**config.mk**
```make
export PLATFORM = asap7
export DESIGN_NAME = card_shoe
export DESIGN_NICKNAME = d
export VERILOG_FILES = /design/src/rtl/bj_pkg.sv /design/src/rtl/lfsr16.sv /design/src/rtl/card_shoe.sv
export SDC_FILE = /design/constraint.sdc
export NUM_CORES = 1
export LEC_CHECK = 0
export ABC_AREA = 1
export BUFFER_PORTS_ARGS = -buffer_cell BUFx2_ASAP7_75t_R
export CAP_MARGIN = 30
export CORE_ASPECT_RATIO = 1.4
export CORE_MARGIN = 1.2
export CORE_UTILIZATION = 40
export CORNER = BC
export DETAILED_ROUTE_END_ITERATION = 7
export HOLD_SLACK_MARGIN = 3.0
export PLACE_DENSITY = 0.69
export SLEW_MARGIN = 20
export SYNTH_ARGS = -nofsm -noshare
export SYNTH_HDL_FRONTEND = slang
export SYNTH_HIERARCHICAL = 1
export SYNTH_MINIMUM_KEEP_SIZE = 0
export SYNTH_SLANG_ARGS = --single-unit
```
**constraint.sdc**
```tcl
# times in ps, capacitances in fF
create_clock -name CLOCK_50 -period 750 [get_ports CLOCK_50]
set_input_delay 37.5 -clock CLOCK_50 [delete_from_list [all_inputs] [get_ports CLOCK_50]]
set_output_delay 37.5 -clock CLOCK_50 [all_outputs]
set_load 5 [all_outputs]
```
**src/rtl/bj_pkg.sv**
```systemverilog
// rtl/bj_pkg.sv - shared blackjack constants, card-shoe state encoding and rank-to-value mapping
package bj_pkg;

  localparam int         DECK_SIZE = 52;
  localparam logic [3:0] RANK_ACE  = 4'd1;
  localparam logic [3:0] RANK_KING = 4'd13;
  localparam int         VALUE_W   = 4;

  typedef enum logic [1:0] {
    S_IDLE    = 2'd0,
    S_SEEK    = 2'd1,
    S_PROBE   = 2'd2,
    S_DELIVER = 2'd3
  } shoe_state_t;

  // Blackjack value of a rank: ace counts 1 here, faces count 10.
  function automatic logic [VALUE_W-1:0] rank_to_value(input logic [3:0] rank);
    rank_to_value = (rank > 4'd10) ? 4'(10) : rank;
  endfunction

endpackage

```
**src/rtl/lfsr16.sv**
```systemverilog
// rtl/lfsr16.sv - 16-bit Galois LFSR, x^16+x^14+x^13+x^11+1
// Ports: clk, resetn (async active-low), en (advance), lfsr (current state).
module lfsr16 #(
  parameter logic [15:0] SEED = 16'hACE1
) (
  input  logic        clk,
  input  logic        resetn,
  input  logic        en,
  output logic [15:0] lfsr
);

  always_ff @(posedge clk or negedge resetn) begin
    if (!resetn) begin
      lfsr <= SEED;
    end else if (en) begin
      lfsr <= {1'b0, lfsr[15:1]} ^ (lfsr[0] ? 16'hB400 : 16'h0000);
    end
  end

endmodule

```
**src/rtl/card_shoe.sv**
```systemverilog
// rtl/card_shoe.sv - 52-card shoe dealing one random undealt card per request
// Ports: CLOCK_50, resetn (async active-low); req (level), shuffle (pulse) in;
// card_valid pulse with card_rank/card_suit/card_value, cards_left, deck_empty,
// req_err pulse (request on empty deck) and busy out.
module card_shoe
  import bj_pkg::*;
#(
  parameter logic [15:0] LFSR_SEED = 16'hACE1
) (
  input  logic               CLOCK_50,
  input  logic               resetn,
  input  logic               req,
  input  logic               shuffle,
  output logic               card_valid,
  output logic [3:0]         card_rank,
  output logic [1:0]         card_suit,
  output logic [VALUE_W-1:0] card_value,
  output logic [5:0]         cards_left,
  output logic               deck_empty,
  output logic               req_err,
  output logic               busy
);

  shoe_state_t state, state_nxt;
  logic [15:0] lfsr;
  logic [63:0] dealt;        // indexed by {suit, rank}; ranks 0, 14, 15 unused
  logic [1:0]  cand_suit;
  logic [3:0]  cand_rank;
  logic [3:0]  raw_rank;
  logic [3:0]  new_rank;
  logic [5:0]  probe_idx;
  logic        slot_taken;

  lfsr16 #(.SEED(LFSR_SEED)) u_lfsr (
    .clk    (CLOCK_50),
    .resetn (resetn),
    .en     (1'b1),
    .lfsr   (lfsr)
  );

  // Fold 0..15 onto 0..12, then shift to ranks 1..13.
  assign raw_rank   = lfsr[3:0];
  assign new_rank   = ((raw_rank >= 4'd13) ? (raw_rank - 4'd13) : raw_rank) + 4'd1;
  assign probe_idx  = {cand_suit, cand_rank};
  assign slot_taken = dealt[probe_idx];

  assign deck_empty = (cards_left == 6'd0);
  assign busy       = (state != S_IDLE);
  // A shuffle landing on the delivery cycle cancels the card.
  assign card_valid = (state == S_DELIVER) && !shuffle;

  always_ff @(posedge CLOCK_50 or negedge resetn) begin
    if (!resetn) begin
      state <= S_IDLE;
    end else begin
      state <= state_nxt;
    end
  end

  // SEEK is a fixed settle cycle between capture and the first probe.
  always_comb begin
    state_nxt = state;
    case (state)
      S_IDLE:    if (!shuffle && req && !deck_empty) state_nxt = S_SEEK;
      S_SEEK:    state_nxt = shuffle ? S_IDLE : S_PROBE;
      S_PROBE:   if (shuffle) state_nxt = S_IDLE;
                 else if (!slot_taken) state_nxt = S_DELIVER;
      S_DELIVER: state_nxt = S_IDLE;
      default:   state_nxt = S_IDLE;
    endcase
  end

  always_ff @(posedge CLOCK_50 or negedge resetn) begin
    if (!resetn) begin
      dealt      <= '0;
      cards_left <= 6'(DECK_SIZE);
      card_rank  <= '0;
      card_suit  <= '0;
      card_value <= '0;
      req_err    <= 1'b0;
      cand_suit  <= '0;
      cand_rank  <= '0;
    end else begin
      req_err <= 1'b0;
      if (shuffle) begin
        // Shuffle wins in every state and drops any card in flight.
        dealt      <= '0;
        cards_left <= 6'(DECK_SIZE);
        card_rank  <= '0;
        card_suit  <= '0;
        card_value <= '0;
      end else begin
        case (state)
          S_IDLE: begin
            if (req) begin
              if (deck_empty) begin
                req_err <= 1'b1;
              end else begin
                cand_suit <= lfsr[5:4];
                cand_rank <= new_rank;
              end
            end
          end
          S_PROBE: begin
            if (!slot_taken) begin
              dealt[probe_idx] <= 1'b1;
              cards_left       <= cards_left - 6'd1;
              card_rank        <= cand_rank;
              card_suit        <= cand_suit;
              card_value       <= rank_to_value(cand_rank);
            end else if (cand_rank == RANK_KING) begin
              // Walk on to the ace of the next suit; the deck is non-empty,
              // so this terminates within 51 steps.
              cand_rank <= RANK_ACE;
              cand_suit <= cand_suit + 2'd1;
            end else begin
              cand_rank <= cand_rank + 4'd1;
            end
          end
          default: ;
        endcase
      end
    end
  end

endmodule
```
---- Word-level counts from Yosys, hierarchy flattened ----
Index checks and enable logic that the tools add are counted.
storage, ports and cells
  input port bits ......................... 4
  logic and storage cells ................. 89
  output and inout port bits .............. 20
  bits in registers ....................... 105
operators by class
  $add $sub $neg .......................... 5
  muxes and demuxes ....................... 41
  bitwise gates (word level) .............. 3
  order comparisons ....................... 4
  reduce and logical (&&, ||, !) cells .... 15
  equality and inequality tests ........... 11
operators by type and width
  operator             number
  $mux 64              3
  $or 64x64->64        1
  $mux 4               12
  $mux 2               11
  $mux 6               3
  $mux 16              1
  $xor 15x16->16       1
  $ne 2x2->1 const B   6
  $add 4x1->4 const B  2
  $pmux 2 s4           1
  $pmux 4 s2           1
  $lt 6x7->1 const B   1
  $bmux 1 s6           1
  $demux 1 s6          1
  $ge 6x1->1 const B   1
  $logic_not 6->1      1
  $mux 1               6
  $reduce_and 6->1     1
  $reduce_bool 2->1    3
  $sub 6x1->6 const B  1
  $reduce_and 5->1     1
  $eq 2x2->1 const B   2
  $eq 4x4->1 const B   1
  $ge 4x4->1 const B   1
  other kinds (11)     16

---- Longest topological paths before layout ----
Gate-level depths: netlist of run 1.
  depth in word-level cells ............... 8
  mapped depth ............................ 15
  gate-level depth less buffers ........... 13

---- Hierarchy ----
The synthesis of run 1 kept the hierarchy.
modules (own cells, without submodules)
  module     area each (µm²)  seq. area each (µm²)  times used  cells each
  card_shoe  93.327           33.359                1           740
  lfsr16     10.950           6.065                 1           72

---- Worst setup path after synthesis of run 1 ----
No wires, ideal clock.
  path type ............................... register to register
  start ................................... reg cand_rank[0]
  end ..................................... reg cards_left[0]
  data arrival time ....................... 261.2 ps
  path slack .............................. 474.0 ps
  stages on the path, launching flop included .. 14
  path buffers ............................ 3
  period minus slack after synthesis ...... 276.0 ps
  cells stage by stage .................... DFFASRHQNx1 -> BUFx6f -> BUFx6f -> NOR2x1 -> INVx1 -> AOI21x1 -> OAI21x1 -> AOI21x1 -> OAI21x1 -> NAND2x1 -> NOR2x2 -> AOI21x1 -> BUFx3 -> OA21x2
on the way
  word-level cells in the longest chain between the ends .. 4
ends and longest elaborated chain
  what                               line              RTL
  start, declared                    card_shoe.sv:28   logic [3:0] cand_rank;
  start signal, assigned             card_shoe.sv:100  cand_rank <= new_rank;
  start signal, assigned             card_shoe.sv:117  cand_rank <= cand_rank + 4'd1;
  $bmux 1 s6                         card_shoe.sv:45   assign slot_taken = dealt[probe_idx];
  $mux 1 (implied by the code)       card_shoe.sv:45
  $ne 2x2->1 (no source line)        n/a
  $reduce_and 2->1 (no source line)  n/a
  end signal, assigned               card_shoe.sv:76   cards_left <= 6'(DECK_SIZE);
  end signal, assigned               card_shoe.sv:88   cards_left <= 6'(DECK_SIZE);
  end signal, assigned               card_shoe.sv:107  cards_left <= cards_left - 6'd1;
  end, declared                      card_shoe.sv:18   output logic [5:0] cards_left,
Every way passes these cells. The select of a mux whose other input is x is not followed.
A chain may end at the register's enable or synchronous reset.

---- Worst setup path in the final report of run 1 ----
  start ................................... reg cand_rank[0]
  end ..................................... reg dealt[33]
on the way
  word-level cells in the longest chain between the ends .. 8
  elaborated cells between the ends (all ways) .. 13
  classes of those cells .................. order compare (2); eq/ne (1); mux (7); bitwise (1); reduce/logical (2)
ends and longest elaborated chain
  what                                                                   line              RTL
  $lt 6x7->1 (implied by the code) / $ge 6x1->1 (equally long branches)  card_shoe.sv:106  dealt[probe_idx] <= 1'b1;
  $logic_and 1x1->1 (implied by the code)                                card_shoe.sv:106
  $mux 1 (implied by the code)                                           card_shoe.sv:106
  $demux 1 s6                                                            card_shoe.sv:106
  $or 64x64->64 (no source line)                                         n/a
  $mux 64                                                                card_shoe.sv:105  if (!slot_taken) begin
  $mux 64                                                                card_shoe.sv:93   case (state)
  $mux 64                                                                card_shoe.sv:85   if (shuffle) begin
  end signal, assigned                                                   card_shoe.sv:75   dealt <= '0;
  end signal, assigned                                                   card_shoe.sv:87   dealt <= '0;
  end signal, assigned by index                                          card_shoe.sv:106
  end, declared                                                          card_shoe.sv:26   logic [63:0] dealt;
Several ways; a longest one is shown, not always the timed one. The select of a mux whose other input is x is not followed.

==> run_results.csv, run 1 <==
group,metric,value,unit
run,maxCapViolCount,0,
place,preCtsSetupSlack,348,ps
drt,ant_nets,0,
sta,fin_ws,301,ps
sta,relSlewSlack,19.8,%
drt,wl_per_cell,2.06,um
clock_network,htree_levels,3,
global_routing,grt.overflow.total,0,
yosys,synth_cells,810,
sta,hold_viol,0,
final_layout,nets,908,
critical_path,path_common_cell,"NAND2x1",
clock_network,cts_tree,"done",
sta,final.setup.tns,0,ps
critical_path,worstRegToRegCells,14,
die,ios,24,
global_routing,grt_first_pass_wirelength,3450,um
critical_path,arrival,485,ps
clock_network,clockBufferDepth,2,
sta,period_share,59.9,%
clock_network,clkTransAtPathRegs,24,ps
critical_path,startpoint_type,"flip-flop",
sta,fin_skew,5.63,ps
power,p_per_area,5970,nW/um^2
clock_network,worstSkewPairLatency,53,ps
critical_path,path_cells,"BUFx6f, NAND2x1, INVx1, NAND2x1, NAND2x1, NOR2x1, NOR2x1, OAI21x1, NAND2x1, NOR2x2, NAND2x1, BUFx12, BUFx10, OAI22x1",
global_routing,grt_use_total,7.78,%
die,die_width,16.0,um
final_layout,final.fill_count,1295,
yosys,syn_area,104,um^2
sta,period_minus_slack,449,ps
die,dieArea,345,um^2
critical_path,critical_path.max_fanout,66,
drt,drc,0,
drt,via_count,6957,
sta,fmax,2230,MHz
die,dieHeight,21.5,um
critical_path,cpPeakStageDelay,65,ps
final_layout,antenna_cells,0,
clock_network,cts_buffers,9,
drt,drtPass1Iterations,4,
critical_path,end_kind,"flip-flop",
sta,rsz0062_at_grt,"no",
critical_path,path_class,"flip-flop to flip-flop",
outcome,status,"complete, no violations",
die,start_util,40.7,%
critical_path,crit_required,786,ps
clock_network,cts_setup_buffers,0,
final_layout,syn2layout_area_growth,8.23,%
drt,postRouteWirelength,2160,um
clock_network,cts.sinks,104,
global_routing,grt_pass1_vias,6454,
power,p_leak,0.0543,uW
sta,setup_violations,0,
die,core_area,256,um^2
place,portBuffers,23,
drt,vias_per_cell,6.63,
place,hpwl,1530,um
worst_hold_path,hold_path_class,"primary input to asynchronous set/reset pin",
die,num_rows,70,
sta,drv_slew,0,
clock_network,cts_root_buffer,"BUFx4",
drt,drt_first_iter_violations,128,
final_layout,drive_gt1_share,14.9,%
yosys,syn_area_per_cell,0.129,um^2
final_layout,ff_latch_area,39.4,um^2
final_layout,multi_input_area,53.6,um^2
sta,worstMarginPinSlew,257,ps
critical_path,cp_slowest_cell,"NAND2x1",
clock_network,post_cts_resized,0,
power,peakVddDrop,0.00335,V
place,routabilityCongestion,0.554,
yosys,synth_warnings,33,
global_routing,grt_max_degree,67,
-- through the flow --
step / instance area, um^2 / instances / power [uW] / hold WS (ps) / utilization [%]
3_3_place_gp: 110 / 1027 / 555 / 37.9 / 42.9
3_5_place_dp: 111 / 1031 / 563 / 37.5 / 43.2
2_1_floorplan: 109 / 913 / 539 / 11.7 / -
5_1_grt: 113 / 1049 / 697 / 5.45 / 44.0
6_report: 113 / 1049 / 674 / 6.85 / 44.0
4_1_cts: 112 / 1048 / 674 / 7.36 / 43.9
-- registers in the layout, summed over array words and instances, names as in the netlist --
register,count
cand_rank,4
cand_suit,2
card_rank,4
card_suit,2
card_value,3
cards_left,6
dealt,64
req_err,1
state,2
u_lfsr/lfsr,16
-- layout by cell type, fill, tap and decap left out, types with 5 or more instances in the layout --
master	count
INVx1	131
TIEHIx1	105
DFFASRHQNx1	104
NAND2x1	103
OAI21x1	85
AOI21x1	71
NOR2x1	70
AND2x2	48
AO32x1	32
BUFx2	26
AO21x1	23
OAI22x1	21
AND3x1	19
NOR2x2	10
BUFx4	9
AO21x2	7
XOR2x2	6
BUFx3	6
OA21x2	5
-- where the power goes --
part	switching [uW]	internal, uW
Combinational	254	102
Clock	71.5	41.7
Sequential	35.5	169
-- critical path: cells and delay by family, from the launching register on --
kind            cells  cell delay, ps
compound gates      2              20
simple gates        8             178
buf+inv             4              95
flops               1              48
-- per-layer routing --
layer  track usage [%]  wire length, um
M7                   0                0
M6                   0                0
M5                1.94               46
M4                1.02              126
M3                18.6             1270
M2                15.6              719
-- worst paths after layout --
path | start | end | slack [ps]
setup / recovery | cand_rank[0] | dealt[33] | 301
hold / removal | resetn | dealt[24] | 7
setup reg to reg | cand_rank[0] | dealt[33] | 301
hold reg to reg | card_suit[1] | card_suit[1] | 38
max in group asynchronous | resetn | u_lfsr/lfsr[5] | 617
min in group CLOCK_50 | req | req_err | 8
-- area by class of cell --
type	count	share of cell area, %
Clock buffer	12	1.10
Timing Repair Buffer	36	3.18
Inverter	134	5.24
Clock inverter	4	0.310
Tap cell	140	3.62
Tie cell	105	4.07
Sequential cell	104	35.0
Multi-Input combinational cell	514	47.5
-- what timing repair did --
action                                 in CTS  in global routing
hold buffers                                1                  0
setup endpoints to repair                   0                  0
endpoints found under the hold margin       1                  0
Power figures use the tool's default switching activity.
==> run 2, diff against run 1 <==
--- a/config.mk
+++ b/config.mk
@@ -14,7 +14,7 @@
 export CORNER = BC
 export DETAILED_ROUTE_END_ITERATION = 7
 export HOLD_SLACK_MARGIN = 3.0
-export PLACE_DENSITY = 0.69
+export PLACE_DENSITY = 0.71
 export SLEW_MARGIN = 20
 export SYNTH_ARGS = -nofsm -noshare
 export SYNTH_HDL_FRONTEND = slang
==> constraint.sdc (replaced) <==
# times in ps, capacitances in fF
create_clock -name CLOCK_50 -period 400 [get_ports CLOCK_50]
set_input_delay 20 -clock CLOCK_50 [delete_from_list [all_inputs] [get_ports CLOCK_50]]
set_output_delay 20 -clock CLOCK_50 [all_outputs]
set_load 5 [all_outputs]
==> run 2 against run 1 <==
Against the previous run:
- cell area is 0.50% higher
- wire length is 0.97% lower
- combinational power is 94% higher
- power is 91% higher
- non-clock buffer count is 11 higher
- via count is 2.4% higher
- count of clock-buffer cells in the layout is 2 higher
- sequential share of layout area is 0.18 points lower
- setup slack worse by 230 ps
- clock power is 100% higher
- critical path depth is 1 lower
==> run_results.csv, run 2 (synthesized netlist as in run 1, its figures left out) <==
group,metric,value,unit
sta,fin_skew,4.26,ps
clock_network,clkTransAtPathRegs,21,ps
clock_network,cts_setup_buffers,0,
final_layout,largest_reg_flops,64,
critical_path,critical_path.max_fanout,38,
die,num_rows,70,
run,maxCapViolCount,0,
drt,drtPass1Iterations,3,
clock_network,cts_root_buffer,"BUFx4",
final_layout,fin_area,113,um^2
clock_network,cts.sinks,104,
clock_network,cts_buffers,9,
final_layout,layout_common_cells,"INVx1 (131), TIEHIx1 (105), DFFASRHQNx1 (104)",
power,peakVddDrop,0.00516,V
die,core_area,256,um^2
final_layout,antenna_cells,0,
final_layout,nets,919,
sta,hold_viol,0,
die,dieArea,345,um^2
final_layout,regMostFlops,"dealt",
final_layout,top_regs,"dealt (64), u_lfsr/lfsr (16), cards_left (6)",
critical_path,path_cells,"BUFx6f, NOR2x1, AOI21x1, INVx1, NOR2x1, NOR2x1, OAI21x1, NAND2x1, NOR2x2, AOI21x1, BUFx6f, NAND2x1, OAI21x1",
critical_path,cp_slowest_cell,"DFFASRHQNx1",
outcome,status,"complete, no violations",
global_routing,grt_first_pass_wirelength,3420,um
sta,fmax,3000,MHz
critical_path,cpPeakStageDelay,52,ps
critical_path,startpoint_type,"flip-flop",
place,portBuffers,23,
sta,rsz0062_at_grt,"no",
sta,final.setup.tns,0,ps
critical_path,crit_required,438,ps
final_layout,final.fill_count,1312,
critical_path,arrival,371,ps
die,start_util,40.7,%
final_layout,drive_gt1_share,15.9,%
global_routing,grt_pass1_vias,6626,
critical_path,path_class,"flip-flop to flip-flop",
drt,postRouteWirelength,2140,um
drt,drt_first_iter_violations,148,
drt,drc,0,
drt,ant_nets,0,
clock_network,worstSkewPairLatency,51,ps
critical_path,end_kind,"flip-flop",
critical_path,path_common_cell,"NOR2x1",
drt,vias_per_cell,6.72,
die,dieHeight,21.5,um
global_routing,grt_use_total,7.71,%
place,place_area,111,um^2
clock_network,cts_tree,"done",
sta,period_share,83.3,%
power,p_leak,0.0544,uW
sta,relSlewSlack,41.4,%
die,die_width,16.0,um
critical_path,cp_top_family,"simple AND/OR/NAND/NOR gates",
critical_path,cp_num_buf_inv,3,
sta,drv_slew,0,
drt,wl_per_cell,2.02,um
clock_network,clockBufferDepth,2,
power,p_per_area,11300,nW/um^2
sta,worstMarginPinSlew,187,ps
final_layout,final_util,44.2,%
sta,period_minus_slack,333,ps
place,routabilityCongestion,0.551,
worst_hold_path,hold_path_class,"primary input to asynchronous set/reset pin",
place,hpwl,1520,um
global_routing,grt_max_degree,44,
clock_network,post_cts_resized,0,
clock_network,cts_hold_buf,4,
drt,via_count,7122,
sta,setup_violations,0,
final_layout,syn2layout_area_growth,8.77,%
clock_network,htree_levels,3,
global_routing,grt.overflow.total,0,
final_layout,mostFrequentLayoutCell,"INVx1",
die,ios,24,
## run 2: cell count changes in the layout (fill, tap and decap cells not counted), sizes merged
cell and change:
INV -2, BUF +13
## run 2: worst reg2reg max path, stage by stage, from the launching register on
cell and delay (ps):
DFFASRHQNx1 52, BUFx6f 33, NOR2x1 37, AOI21x1 14, INVx1 11, NOR2x1 10, NOR2x1 10, OAI21x1 8
NAND2x1 17, NOR2x2 26, AOI21x1 43, BUFx6f 30, NAND2x1 24, OAI21x1 8
## run 2: cell type report
cell class,instances,area (um^2),share of cell area (%)
multi-input combinational,514,53.6,47.3
sequential,104,39.4,34.8
inverter,134,5.90,5.21
tie,105,4.59,4.05
tap,140,4.08,3.60
timing repair buffer,47,4.01,3.54
clock buffer,14,1.59,1.40
clock inverter,2,0.146,0.129
## run 2: layer usage
layer	up-vias	GRT usage, %	wire (um)
M3	347	18.1	1230
M1	2710	-	-
M6	0	0	0
M4	25	1.48	167
M2	4040	15.8	710
M7	-	0	0
M5	0	1.60	32
## run 2: stage by stage
stage	total power, uW	hold slack, ps	std cells	setup WS [ps]
3_3_place_gp	1060	35.2	1040	79.7
2_1_floorplan	1010	-5.79	913	124
3_5_place_dp	1070	35.4	1040	75.9
5_1_grt	1330	7.78	1060	57.1
4_1_cts	1290	9.40	1060	72.6
6_report	1290	6.52	1060	66.9
## run 2: path summary, 6_finish.rpt
| check | end | from | slack (ps) | cells past startpoint |
|---|---|---|---|---|
| min reg2reg | card_rank[3] | card_rank[3] | 39 | 1 |
| min | dealt[0] | resetn | 7 | 2 |
| max reg2reg | dealt[47] | cand_rank[1] | 67 | 13 |
| min in group CLOCK_50 | req_err | req | 15 | 5 |
| max | dealt[47] | cand_rank[1] | 67 | 13 |
| max in group asynchronous | dealt[60] | resetn | 313 | 3 |
## run 2: power breakdown
group / internal [uW] / total [uW] / switching, uW
clock: 96.5 / 226 / 129
combinational: 197 / 692 / 495
sequential: 318 / 368 / 50.1
total: 611 / 1290 / 675
==> run 3, diff against run 2 <==
--- a/config.mk
+++ b/config.mk
@@ -5,7 +5,7 @@
 export SDC_FILE = /design/constraint.sdc
 export NUM_CORES = 1
 export LEC_CHECK = 0
-export ABC_AREA = 1
+export ABC_AREA = 0
 export BUFFER_PORTS_ARGS = -buffer_cell BUFx2_ASAP7_75t_R
 export CAP_MARGIN = 30
 export CORE_ASPECT_RATIO = 1.4
==> constraint.sdc (replaced) <==
# times in ps, capacitances in fF
create_clock -name CLOCK_50 -period 270 [get_ports CLOCK_50]
set_input_delay 13.5 -clock CLOCK_50 [delete_from_list [all_inputs] [get_ports CLOCK_50]]
set_output_delay 13.5 -clock CLOCK_50 [all_outputs]
set_load 5 [all_outputs]
==> run 3 against run 2 <==
Against the previous run:
- the flow now finishes with violations (setup timing)
- die area decreased by 20%
- worst hold slack worse by 3.4 ps
- sequential power up 38%
- synthesized cell count fell by 30%
- clock power increased by 46%
==> run_results.csv, run 3 <==
group,metric,value,unit
outcome,status,"finished with violations",
outcome,violations,"setup timing",
clock_network,clockBufferDepth,2,
place,portBuffers,23,
yosys,synth_top_area_cell,"DFFASRHQNx1",
sta,worstMarginPinSlew,128,ps
sta,setup_violations,85,
yosys,synth_warnings,33,
yosys,syn_area_per_cell,0.142,um^2
clock_network,clkTransAtPathRegs,26,ps
drt,wl_per_cell,2.04,um
drt,drtPass1Iterations,4,
global_routing,grt_pass1_vias,5671,
yosys,synth.distinct_cells,32,
final_layout,drive_gt1_share,27.8,%
critical_path,worst-r2r-setup-slack,-34,ps
sta,period_minus_slack,304,ps
die,dieArea,276,um^2
drt,postRouteWirelength,1770,um
yosys,ys_seq_area_share,48.9,%
worst_hold_path,hold_path_class,"primary input to asynchronous set/reset pin",
sta,rsz0062_at_grt,"yes",
drt,drt_first_iter_violations,260,
global_routing,grt.overflow.total,0,
critical_path,end_kind,"flip-flop",
yosys,yosys_most_used_dff,"DFFASRHQNx1",
yosys,synth_commonest_cells,"DFFASRHQNx1 (104), INVx1 (99), AO32x1 (48), NAND2x1 (44), OA21x2 (40)",
final_layout,mostFrequentLayoutCell,"TIEHIx1",
final_layout,antenna_cells,0,
power,p_per_area,21200,nW/um^2
clock_network,cts_buffers,9,
power,peakVddDrop,0.00559,V
yosys,synth_cells,568,
final_layout,top_regs,"dealt (64), u_lfsr/lfsr (16), cards_left (6)",
place,hpwl,1320,um
sta,whs,3.12,ps
run,maxCapViolCount,0,
critical_path,critical_path.max_fanout,10,
die,dieHeight,19.2,um
final_layout,final_util,49.9,%
critical_path,arrival,343,ps
yosys,ys_seq_elements,104,
critical_path,startpoint,"cand_rank[1]",
yosys,synth_top_cell_area_share,48.9,%
sta,drv_slew,0,
die,core_area,197,um^2
yosys,synth_top_cells_by_area,"DFFASRHQNx1 (49%), AO32x1 (7.0%), INVx1 (5.4%)",
die,die_width,14.4,um
final_layout,largest_reg_flops,64,
clock_network,cts_tree,"done",
final_layout,layout_common_cells,"TIEHIx1 (105), DFFASRHQNx1 (104), INVx1 (97)",
place,routabilityCongestion,0.635,
global_routing,grt_max_degree,56,
clock_network,htree_levels,3,
global_routing,grt_use_total,7.93,%
die,num_rows,61,
sta,hold_viol,0,
critical_path,crit_end,"cand_rank[0]",
clock_network,cts_root_buffer,"BUFx4",
global_routing,grt_first_pass_wirelength,2830,um
critical_path,startpoint_type,"flip-flop",
final_layout,final.fill_count,941,
final_layout,regMostFlops,"dealt",
critical_path,rr_endpoint,"cand_rank[0]",
clock_network,cts.sinks,104,
die,ios,24,
drt,ant_nets,0,
drt,vias_per_cell,7.02,
critical_path,crit_required,309,ps
sta,fin_ws,-34.3,ps
sta,fin_skew,5.97,ps
critical_path,worstRegToRegCells,12,
sta,fmax,3290,MHz
power,p_leak,0.0492,uW
drt,drc,0,
yosys,syn_area,80.6,um^2
yosys,ys_async_sr_fraction,100,%
clock_network,worstSkewPairLatency,53,ps
sta,relSlewSlack,59.9,%
critical_path,path_class,"flip-flop to flip-flop",
drt,via_count,6098,
final_layout,nets,746,
sta,period_share,113,%
critical_path,rr_startpoint,"cand_rank[1]",
die,start_util,41.0,%
yosys,post-synth-top-count-cell,"DFFASRHQNx1",
final_layout,syn2layout_area_growth,21.6,%
[run 3: critical path, stage by stage, from the launching register on]
cell	delay, ps
DFFASRHQNx1	49
BUFx3	19
BUFx12f	14
BUFx3	16
AND2x2	14
AO21x1	15
AOI22x1	10
OA211x2	24
OR4x1	30
OR3x2	36
BUFx6f	21
AO32x1	25
AOI22x1	11
[run 3: kinds of logic after synthesis]
| logic type | Yosys count | share of synthesized area (%) |
|---|---|---|
| AO/OA/AOI/OAI | 169 | 23.5 |
| XOR/XNOR | 4 | 0.851 |
| buffers and inverters | 141 | 9.77 |
| flip-flops | 104 | 48.9 |
| other | 2 | 0.109 |
| AND/OR/NAND/NOR | 148 | 16.8 |
[run 3: routing by layer]
layer,track usage [%],routed length (um),share of wire (%)
M5,2.95,66,3.7
M6,0,1,0.057
M4,1.34,132,7.5
M3,18.3,990,56
M7,0,0,0
M2,15.8,577,33
[run 3: worst min path at each step]
stage	end	slack (ps)	cells after the start
2_1_floorplan	cards_left[2]	-12	0
3_3_place_gp	state[1]	29	1
3_5_place_dp	cards_left[3]	28	1
4_1_cts	state[0]	3	6
5_1_grt	state[0]	4	6
6_report	req_err	3	5
[run 3: layout make-up]
class | count | area (um^2) | area share [%]
sequential | 104 | 39.4 | 40.2
timing repair buffer | 102 | 10.0 | 10.2
clock inverter | 7 | 1.39 | 1.41
inverter | 99 | 4.36 | 4.45
tie | 105 | 4.59 | 4.69
clock buffer | 9 | 0.919 | 0.937
tap | 122 | 3.56 | 3.63
multi-input combinational | 321 | 33.7 | 34.4
[run 3: metrics by stage]
stage | setup slack (ps) | power [uW] | cell area (um^2) | TNS, ps | instances
3_5_place_dp | -31.8 | 1670 | 93.5 | -2146 | 836
5_1_grt | -36.8 | 2130 | 98.0 | -2631 | 869
3_3_place_gp | -30.8 | 1660 | 93.5 | -2073 | 836
6_report | -34.3 | 2080 | 98.0 | -2337 | 869
4_1_cts | -28.6 | 2050 | 97.7 | -2039 | 869
2_1_floorplan | -17.7 | 1340 | 86.1 | -515 | 671
[run 3: power breakdown]
part | total [uW] | switching (uW) | internal (uW)
logic | 1240 | 643 | 596
clock network | 330 | 225 | 104
registers | 508 | 50.5 | 457
total | 2080 | 919 | 1160
[run 3: repair_timing]
item / CTS / global route
hold endpoints to repair: 44 / 0
cloned: 1 / 0
gates resized for setup: 10 / 7
setup endpoints to repair: 85 / 85
setup buffers: 7 / 0
pin swaps: 11 / 9
hold buffers: 9 / 0
